File: config.mk
export PLATFORM = asap7
export DESIGN_NAME = fe_tx_rd_arbiter
export DESIGN_NICKNAME = d
export VERILOG_FILES = /design/src/rtl/fe_tx_pkg.sv /design/src/rtl/fe_route_fifo.sv /design/src/rtl/fe_tx_rd_arbiter.sv
export SDC_FILE = /design/constraint.sdc
export NUM_CORES = 1
export LEC_CHECK = 0
export BUFFER_PORTS_ARGS = -buffer_cell BUFx2_ASAP7_75t_R
export CAP_MARGIN = 20
export CORE_MARGIN = 1.2
export CORE_UTILIZATION = 23
export CORNER = WC
export CTS_CLUSTER_SIZE = 12
export DETAILED_ROUTE_END_ITERATION = 12
export PLACE_DENSITY = 0.56
export SLEW_MARGIN = 20
export SYNTH_ARGS = -nofsm -noshare
export SYNTH_HDL_FRONTEND = slang
export SYNTH_SLANG_ARGS = --single-unit
File: constraint.sdc
# times in ps, capacitances in fF
create_clock -name clk -period 1559 [get_ports clk]
set_input_delay 233.85 -clock clk [delete_from_list [all_inputs] [get_ports clk]]
set_output_delay 233.85 -clock clk [all_outputs]
set_load 2 [all_outputs]
File: src/rtl/fe_tx_pkg.sv
// Shared definitions for the TX sample-RAM read arbiter: EOP id bit,
// arbiter state encoding and the round-robin search helper.
package fe_tx_pkg;

  localparam int ID_EOP_BIT = 0;
  localparam int MAX_REQ    = 8;

  typedef enum logic {
    ST_IDLE  = 1'b0,
    ST_BURST = 1'b1
  } arb_state_t;

  // First set bit of req strictly after ptr, searching cyclically over num entries.
  function automatic logic [2:0] rr_next(input logic [MAX_REQ-1:0] req,
                                         input logic [2:0]         ptr,
                                         input int                 num);
    logic [2:0] pick;
    logic       found;
    int         idx;
    pick  = ptr;
    found = 1'b0;
    for (int i = 1; i <= MAX_REQ; i++) begin
      idx = (int'(ptr) + i) % num;
      if (!found && (i <= num) && req[idx]) begin
        pick  = 3'(idx);
        found = 1'b1;
      end
    end
    return pick;
  endfunction

endpackage

File: src/rtl/fe_route_fifo.sv
// In-order routing FIFO: remembers which requester issued each outstanding read.
module fe_route_fifo #(
  parameter int WIDTH = 1,
  parameter int DEPTH = 16
) (
  input  logic                       clk,
  input  logic                       rst_n,
  input  logic                       i_push,
  input  logic [WIDTH-1:0]           i_push_data,
  input  logic                       i_pop,
  output logic [WIDTH-1:0]           o_head,
  output logic [$clog2(DEPTH):0]     o_count,
  output logic                       o_full,
  output logic                       o_empty
);

  localparam int PTR_W = $clog2(DEPTH);
  localparam int CNT_W = PTR_W + 1;

  logic [WIDTH-1:0] r_mem [DEPTH];
  logic [PTR_W-1:0] r_wr_ptr;
  logic [PTR_W-1:0] r_rd_ptr;
  logic [CNT_W-1:0] r_count;
  logic             w_do_push;
  logic             w_do_pop;

  assign o_full    = (r_count == CNT_W'(DEPTH));
  assign o_empty   = (r_count == '0);
  assign w_do_push = i_push & ~o_full;
  assign w_do_pop  = i_pop & ~o_empty;
  assign o_head    = r_mem[r_rd_ptr];
  assign o_count   = r_count;

  always_ff @(posedge clk) begin
    if (w_do_push) r_mem[r_wr_ptr] <= i_push_data;
  end

  // DEPTH is a power of two, so pointer overflow is the wrap.
  always_ff @(posedge clk or negedge rst_n) begin
    if (!rst_n) begin
      r_wr_ptr <= '0;
      r_rd_ptr <= '0;
      r_count  <= '0;
    end else begin
      if (w_do_push) r_wr_ptr <= r_wr_ptr + 1'b1;
      if (w_do_pop)  r_rd_ptr <= r_rd_ptr + 1'b1;
      case ({w_do_push, w_do_pop})
        2'b10:   r_count <= r_count + 1'b1;
        2'b01:   r_count <= r_count - 1'b1;
        default: r_count <= r_count;
      endcase
    end
  end

endmodule

File: src/rtl/fe_tx_rd_arbiter.sv
// Round-robin burst arbiter sharing one TX sample-RAM read port between frontends,
// with an in-order routing FIFO steering read responses back to their issuer.
//
// state    | meaning
// ST_IDLE  | no grant held; pick next enabled requester after rr_ptr
// ST_BURST | grant held; forward beats of the granted requester until EOP
module fe_tx_rd_arbiter
  import fe_tx_pkg::*;
#(
  parameter int NUM_REQ     = 2,
  parameter int ADDR_WIDTH  = 15,
  parameter int ID_WIDTH    = 3,
  parameter int DATA_WIDTH  = 64,
  parameter int ROUTE_DEPTH = 16,
  parameter int BURST_LOCK  = 1
) (
  input  logic                          clk,
  input  logic                          rst_n,
  input  logic [NUM_REQ-1:0]            cfg_req_en,
  input  logic [NUM_REQ*ADDR_WIDTH-1:0] s_araddr,
  input  logic [NUM_REQ-1:0]            s_arvalid,
  output logic [NUM_REQ-1:0]            s_arready,
  input  logic [NUM_REQ*ID_WIDTH-1:0]   s_arid,
  output logic [DATA_WIDTH-1:0]         s_rdata,
  output logic [NUM_REQ-1:0]            s_rvalid,
  output logic [ID_WIDTH-1:0]           s_rid,
  input  logic [NUM_REQ-1:0]            s_rready,
  output logic [ADDR_WIDTH-1:0]         m_araddr,
  output logic                          m_arvalid,
  input  logic                          m_arready,
  output logic [ID_WIDTH-1:0]           m_arid,
  input  logic [DATA_WIDTH-1:0]         m_rdata,
  input  logic                          m_rvalid,
  input  logic [ID_WIDTH-1:0]           m_rid,
  output logic                          m_rready,
  output logic [$clog2(ROUTE_DEPTH):0]  stat_outstanding,
  output logic                          err_orphan
);

  localparam int IDX_W = (NUM_REQ > 1) ? $clog2(NUM_REQ) : 1;

  arb_state_t         r_state;
  arb_state_t         w_state_nxt;
  logic [IDX_W-1:0]   r_grant;
  logic [IDX_W-1:0]   w_grant_nxt;
  logic [IDX_W-1:0]   r_rr_ptr;
  logic [IDX_W-1:0]   w_rr_ptr_nxt;
  logic               r_err_orphan;

  logic [NUM_REQ-1:0] w_req;
  logic [2:0]         w_rr_pick;
  logic               w_push;
  logic               w_pop;
  logic               w_full;
  logic               w_empty;
  logic [IDX_W-1:0]   w_head;

  assign w_req     = s_arvalid & cfg_req_en;
  assign w_rr_pick = rr_next(MAX_REQ'(w_req), 3'(r_rr_ptr), NUM_REQ);

  assign m_araddr  = s_araddr[r_grant*ADDR_WIDTH +: ADDR_WIDTH];
  assign m_arid    = s_arid[r_grant*ID_WIDTH +: ID_WIDTH];

  always_ff @(posedge clk or negedge rst_n) begin
    if (!rst_n) begin
      r_state  <= ST_IDLE;
      r_grant  <= '0;
      r_rr_ptr <= IDX_W'(NUM_REQ - 1);
    end else begin
      r_state  <= w_state_nxt;
      r_grant  <= w_grant_nxt;
      r_rr_ptr <= w_rr_ptr_nxt;
    end
  end

  // cfg_req_en only gates new grants; a granted requester runs its burst to EOP.
  always_comb begin
    w_state_nxt  = r_state;
    w_grant_nxt  = r_grant;
    w_rr_ptr_nxt = r_rr_ptr;
    m_arvalid    = 1'b0;
    s_arready    = '0;
    w_push       = 1'b0;
    case (r_state)
      ST_IDLE: begin
        if (|w_req) begin
          w_grant_nxt = IDX_W'(w_rr_pick);
          w_state_nxt = ST_BURST;
        end
      end
      ST_BURST: begin
        m_arvalid          = s_arvalid[r_grant] & ~w_full;
        s_arready[r_grant] = m_arready & ~w_full;
        if (m_arvalid && m_arready) begin
          w_push = 1'b1;
          if (m_arid[ID_EOP_BIT] || (BURST_LOCK == 0)) begin
            w_rr_ptr_nxt = r_grant;
            w_state_nxt  = ST_IDLE;
          end
        end
      end
      default: w_state_nxt = ST_IDLE;
    endcase
  end

  fe_route_fifo #(
    .WIDTH (IDX_W),
    .DEPTH (ROUTE_DEPTH)
  ) u_route_fifo (
    .clk         (clk),
    .rst_n       (rst_n),
    .i_push      (w_push),
    .i_push_data (r_grant),
    .i_pop       (w_pop),
    .o_head      (w_head),
    .o_count     (stat_outstanding),
    .o_full      (w_full),
    .o_empty     (w_empty)
  );

  assign s_rdata = m_rdata;
  assign s_rid   = m_rid;

  // With no routing entry the beat is accepted and dropped so the RAM side never stalls.
  always_comb begin
    s_rvalid = '0;
    m_rready = 1'b0;
    if (w_empty) begin
      m_rready = m_rvalid;
    end else begin
      m_rready         = s_rready[w_head];
      s_rvalid[w_head] = m_rvalid;
    end
  end

  assign w_pop = m_rvalid & m_rready & ~w_empty;

  always_ff @(posedge clk or negedge rst_n) begin
    if (!rst_n)                 r_err_orphan <= 1'b0;
    else if (m_rvalid && w_empty) r_err_orphan <= 1'b1;
  end

  assign err_orphan = r_err_orphan;

endmodule
# ---- Yosys cells after proc, flatten, opt, wreduce, memory -nomap -nowiden
# Memories as Yosys holds them, arrays and structs flattened.
# Index checks and enable logic that the tools add are counted.
dict set report word_totals {
  wordCells 82
  in_bits 113
  register_bits 17
  romBits 0
  latchBits 0
  out_inout_bits 97
  n_memories 1
  ramBits 16
}
dict set report op_classes {
  n_reduce_logical 11
  n_shift 2
  mux 30
  order_cmp 6
  mul 2
  n_addsub 6
  div 0
  bitwise_logic 14
  eq_ne 3
}
# memory words width read_ports rd_clocked_by_memory_dff wr line_no
set memory_table {}
lappend memory_table {u_route_fifo.r_mem 16 1 1 0 1 fe_route_fifo.sv:20} ;# logic [WIDTH-1:0] r_mem [DEPTH];
# cell count
set ops {}
lappend ops {{$shiftx 30x6->15} 1}
lappend ops {{$mux 1} 22}
lappend ops {{$lt 2x5->1 const B} 2}
lappend ops {{$pmux 5 s2} 1}
lappend ops {{$add 4x1->4 const B} 2}
lappend ops {{$and 1x1->1} 6}
lappend ops {{$and 2x2->2} 3}
lappend ops {{$shiftx 6x4->3} 1}
lappend ops {{$add 5x1->5 const B} 1}
lappend ops {{$eq 5x5->1 const B} 1}
lappend ops {{$logic_and 1x1->1} 5}
lappend ops {{$logic_not 5->1} 1}
lappend ops {{$mul 1x4->5 const B} 1}
lappend ops {{$sub 5x1->5 const B} 1}
lappend ops {{$bmux 1 s2} 2}
lappend ops {{$lt 1x2->1 const B} 2}
lappend ops {{$mux 2} 2}
lappend ops {{$mul 1x2->3 const B} 1}
lappend ops {{$not 1->1} 3}
lappend ops {{$reduce_and 3->1} 1}
lappend ops {{$add 1x1->1 const B} 2}
lappend ops {{$and 1x1->1 const A} 2}
lappend ops {{$demux 1 s1} 2}
lappend ops {{$eq 2x1->1 const B} 1}
lappend ops {{other kinds (7)} 8}

# ---- Longest topological paths before layout
dict set report depth {
  depth_word 9
  depth_mapped 11
}

# ---- By module
# From an unflattened synthesis, not the netlist that was laid out.
dict set report unflattened {
  hier_cells 330
  hier_area_um2 37.092
}
# module instances seq_area_each_um2 area_each_um2 cells_per_inst
set modules_own_cells {}
lappend modules_own_cells {fe_route_fifo 1 9.594 24.028 186}
lappend modules_own_cells {fe_tx_rd_arbiter 1 1.516 13.064 144}

# ---- Least setup slack after synthesis
# No wires, ideal clock.
dict set report synth_path {
  path_type {input to register}
  start {input port s_arvalid[0]}
  end {register u_route_fifo.r_count[4], in the netlist u_route_fifo.o_count[4]}
  t_arrival_ps 582.8
  stages 9
  setup_time_ps 39.7
  path_slack_ps 936.6
  required_time_ps 1519.3
  path_cell_list {AND2x2 > AO21x1 > AND2x2 > AOI21x1 > FAx1 > OR3x1 > INVx1 > AO32x1 > XNOR2x1}
}
dict set report synth_between {
  elab_chain_len 9
  word_cells_on_any_way 11
}
# element line_no
set synth_rtl {}
lappend synth_rtl {{from (decl)} fe_tx_rd_arbiter.sv:21} ;# input logic [NUM_REQ-1:0] s_arvalid,
lappend synth_rtl {{$mux 1 (implied by the code) (*) (2 in series)} fe_tx_rd_arbiter.sv:92} ;# m_arvalid = s_arvalid[r_grant] & ~w_full;
lappend synth_rtl {{$and 1x1->1 (*)} fe_tx_rd_arbiter.sv:92}
lappend synth_rtl {{$logic_and 1x1->1 (*)} fe_tx_rd_arbiter.sv:94} ;# if (m_arvalid && m_arready) begin
lappend synth_rtl {{$mux 1 (*)} fe_tx_rd_arbiter.sv:94}
lappend synth_rtl {{$mux 1 (*)} fe_tx_rd_arbiter.sv:84} ;# case (r_state)
lappend synth_rtl {{$and 1x1->1 (*)} fe_route_fifo.sv:29} ;# assign w_do_push = i_push & ~o_full;
lappend synth_rtl {{$eq 2x1->1 or $eq 2x2->1 (tied branches)} fe_route_fifo.sv:47} ;# case ({w_do_push, w_do_pop})
lappend synth_rtl {{$pmux 5 s2 or $reduce_bool 2->1 (tied branches)} --}
lappend synth_rtl {{to (signal assigned)} fe_route_fifo.sv:48} ;# 2'b10: r_count <= r_count + 1'b1;
lappend synth_rtl {{to (signal assigned)} fe_route_fifo.sv:49} ;# 2'b01: r_count <= r_count - 1'b1;
lappend synth_rtl {{to (signal assigned)} fe_route_fifo.sv:50} ;# default: r_count <= r_count;
lappend synth_rtl {{to (decl)} fe_route_fifo.sv:23} ;# logic [CNT_W-1:0] r_count;
# Mark *: on every way between the ends. The rest lies on a longest branch, timed or not. The select of a mux whose other input is x is not followed.
# A chain may end at the register's enable or synchronous reset.

# ---- Worst setup path in the final report
dict set report layout_path {
  start {register u_route_fifo.r_rd_ptr[0]}
  end {output port m_rready}
}
dict set report layout_between {
  elab_chain_len 4
}
# element line_no
set layout_rtl {}
lappend layout_rtl {{from (decl)} fe_route_fifo.sv:22} ;# logic [PTR_W-1:0] r_rd_ptr;
lappend layout_rtl {{from (signal assigned)} fe_route_fifo.sv:46} ;# if (w_do_pop) r_rd_ptr <= r_rd_ptr + 1'b1;
lappend layout_rtl {{$mem_v2 16x1} --}
lappend layout_rtl {{$mux 1 (implied by the code) (2 in series)} fe_tx_rd_arbiter.sv:131} ;# m_rready = s_rready[w_head];
lappend layout_rtl {{$mux 1} fe_tx_rd_arbiter.sv:128} ;# if (w_empty) begin
lappend layout_rtl {{to (decl)} fe_tx_rd_arbiter.sv:35} ;# output logic m_rready,
# No other way between the ends. The select of a mux whose other input is x is not followed.

==> summary.txt <==
STA
  • Hold Fails Final Rpt: 0
  • Worst slew pin tran: between 150 and 200 ps
  • Max-slew headroom: slightly above 40%
  • Post-layout min period: 796 ps
  • RSZ-0062 raised after global routing: false
  • Worst clock skew: approximately 4.8 ps
  • Max Slew Vio Count: 0
  • Final Cycle Share: 51.1%
  • Setup Total Neg Slack: 0 ps
  • Worst hold slack: around 100 ps
  • Final setup viols: 0
  • Fmax: between 1000 and 1500 MHz

Min path
  • Hold Crit Class: flip-flop to flip-flop
  • Start point of the worst hold path: err_orphan

Run status
  • Status: completed

Drt
  • Total number of vias: between 2000 and 3000
  • Pre-antenna DRT Iters: 3
  • DRT antenna net count: 0
  • Vias/cell: about 6
  • Number of DRC markers in iteration 0: slightly below 80
  • WL/cell: approximately 1.7 microns
  • Total Wirelength: 733 microns
  • # DRC: 0

Floorplanning
  • I/O Pins: between 200 and 250
  • Die width: around 15 microns
  • Row count: 45
  • Die Ht: 14.9 microns
  • Die ar.: 222 sq um
  • Core area: between 150 and 200 sq um
  • Initial Util: between 20% and 30%

Synth
  • Synth unique cells: 27
  • Number of synthesized register bits: 33
  • Mapped Cells: around 320
  • Sequential area share after synthesis: a little under a third
  • Cell Area, Synth: between 30 and 40 sq um
  • Syn_area_per_cell: around 0.11 sq um
  • Synth Warn #: 1

Critical path
  • CP max-delay cell: DFFASRHQNx1
  • CP Capture Type: output port
  • CP Launch Point: u_route_fifo.r_rd_ptr[0]
  • CP top delay family: compound AO/OA/AOI/OAI gates
  • Kind of critical path: flip-flop to output port
  • Worst-path fanout max: 10
  • R2r startpoint: u_route_fifo.r_rd_ptr[0]
  • Worst path arrival time: 562 ps
  • Most used cell along the critical path: BUFx4f
  • WP data required: 1325 ps
  • Kind of start point of the critical path: flip-flop
  • CP bufs+invs: 3
  • CP peak stage delay: about 110 ps
  • Critical Path, Cell by Cell: BUFx4f -> BUFx4f -> NAND2x1 -> OA211x2 -> OA33x2 -> AND3x1 -> AO21x1 -> OA21x2 -> BUFx2

Clocking
  • CTS root buf: BUFx4
  • Worst-path clk slew: 34 ps
  • Clk buf depth: 2
  • H-tree levels: 2
  • Cts repair resizes: 0
  • Post-CTS Setup Repair Bufs: 0
  • Worst-Skew Late Latency: roughly 80 ps
  • Num Clock Sinks: 33
  • Hold Buf Count CTS: 0
  • CTS buffer count: 5
  • CTS tree: built

Power
  • Leakage: between 300 and 400 nW
  • Power Density: approximately 3600 nW/um^2
  • Max VDD drop: 0.000642 V

Global route
  • Grt ovf: 0
  • GR Util All Layers: 3.96%
  • Number of global-route vias before repair: 2380
  • Largest net degree at the start of global routing: 38
  • First-pass GRT wire length: between 1 and 1.5 mm

Finish
  • Most common cell after layout, fill and taps aside: BUFx2
  • Nets@finish: roughly 450
  • Fin util: between 20% and 30%
  • Ant. Diodes: 0
  • Most frequent cells in the layout: BUFx2 (76), AND2x2 (36), INVx1 (25)
  • Final Cell Area: about 40 sq um
  • Layout area overhead: 10.6%
  • Layout cell share with drive strength beyond 1: a little under half

Placed design
  • GP Congestion: 0.556
  • IO buf count: between 70 and 80
  • HPWL after detailed placement: approximately 600 microns
  • Placed Area: between 30 and 40 sq um

Run
  • Max Cap Viol: 0
-- power by group --
group	leakage, nW	internal (mW)	switching (mW)
Combinational	286	0.0420	0.0408
Clock	14.0	0.00667	0.00714
Sequential	93.3	0.0360	0.00905
-- worst paths after layout --
path / to / cells past startpoint / slack (ps)
hold reg to reg: err_orphan / 2 / 100
setup / recovery: m_rready / 9 / 763
setup reg to reg: u_route_fifo.o_count[4] / 12 / 879
max in group asynchronous: r_rr_ptr / 1 / 1328
hold / removal: err_orphan / 2 / 100
min in group asynchronous: u_route_fifo.o_count[4] / 1 / 165
-- state kept, by name, summed over array words and instances, names as in the netlist --
signal	flops
err_orphan	1
u_route_fifo.o_count	5
r_grant	1
u_route_fifo.r_wr_ptr	4
r_state	1
u_route_fifo.r_mem	16
u_route_fifo.r_rd_ptr	4
r_rr_ptr	1
-- synth_stat cells --
master,n,area (sq um)
XNOR2x2,3,0.481
BUFx6f,1,0.146
DFFHQNx1,16,4.67
XOR2x2,1,0.160
AO21x1,23,2.01
OA211x2,10,1.17
OAI21x1,9,1.05
AND5x1,1,0.117
NOR2x1,13,1.14
DFFASRHQNx1,17,6.44
AOI21x1,2,0.233
XNOR2x1,5,0.875
NAND3x1,1,0.160
FAx1,1,0.204
INVx1,26,1.14
OA21x2,12,1.22
OR3x1,23,2.01
OR4x1,1,0.102
TIEHIx1,1,0.0437
BUFx2,82,5.98
OR2x2,4,0.350
AND4x1,1,0.102
AND2x2,36,3.15
AO32x1,5,0.583
AND3x1,6,0.525
NAND2x1,19,1.66
OA33x2,2,0.292
-- worst min-delay path, delay by kind of cell (launching register included) --
kind            cells  cell delay [ps]
compound gates      1               28
buf+inv             1               16
flops               1               82
-- cell type report --
cell class                 count  area [sq um]
tap                           90          2.62
tie                           17         0.744
clock buffer                   6         0.685
sequential                    33          11.1
fill                         698           111
timing repair buffer          78          5.77
clock inverter                 2         0.160
multi-input combinational    178          17.6
inverter                      26          1.15
-- cells by family (layout without fill, tap and decap cells) --
family / after synthesis / count (layout) / synth area share (%)
buffers and inverters: 109 / 112 / 20.2
AND/OR/NAND/NOR: 105 / 105 / 25.9
AO/OA/AOI/OAI: 63 / 63 / 18.2
flip-flops: 33 / 33 / 30.9
XOR/XNOR: 9 / 9 / 4.21
adder cells (fa/ha/maj): 1 / 1 / 0.567
other: 1 / 17 / 0.121
-- routing by layer --
layer,vias to the layer above,wire (microns),GRT usage (%)
M4,128,100,2.60
M6,0,2,0.254
M7,-,0,0
M5,18,59,1.91
M2,1252,261,7.91
M3,174,308,7.00
M1,987,-,-
-- stage by stage --
stage / setup slack (ps) / total power [mW] / instances
after detailed placement: 836 / 0.129 / 420
after floorplan: 937 / 0.118 / 337
after CTS: 742 / 0.142 / 428
final: 763 / 0.142 / 430
after global routing: 745 / 0.149 / 430
after global placement: 843 / 0.128 / 420
(Power assumes the default switching activity.)
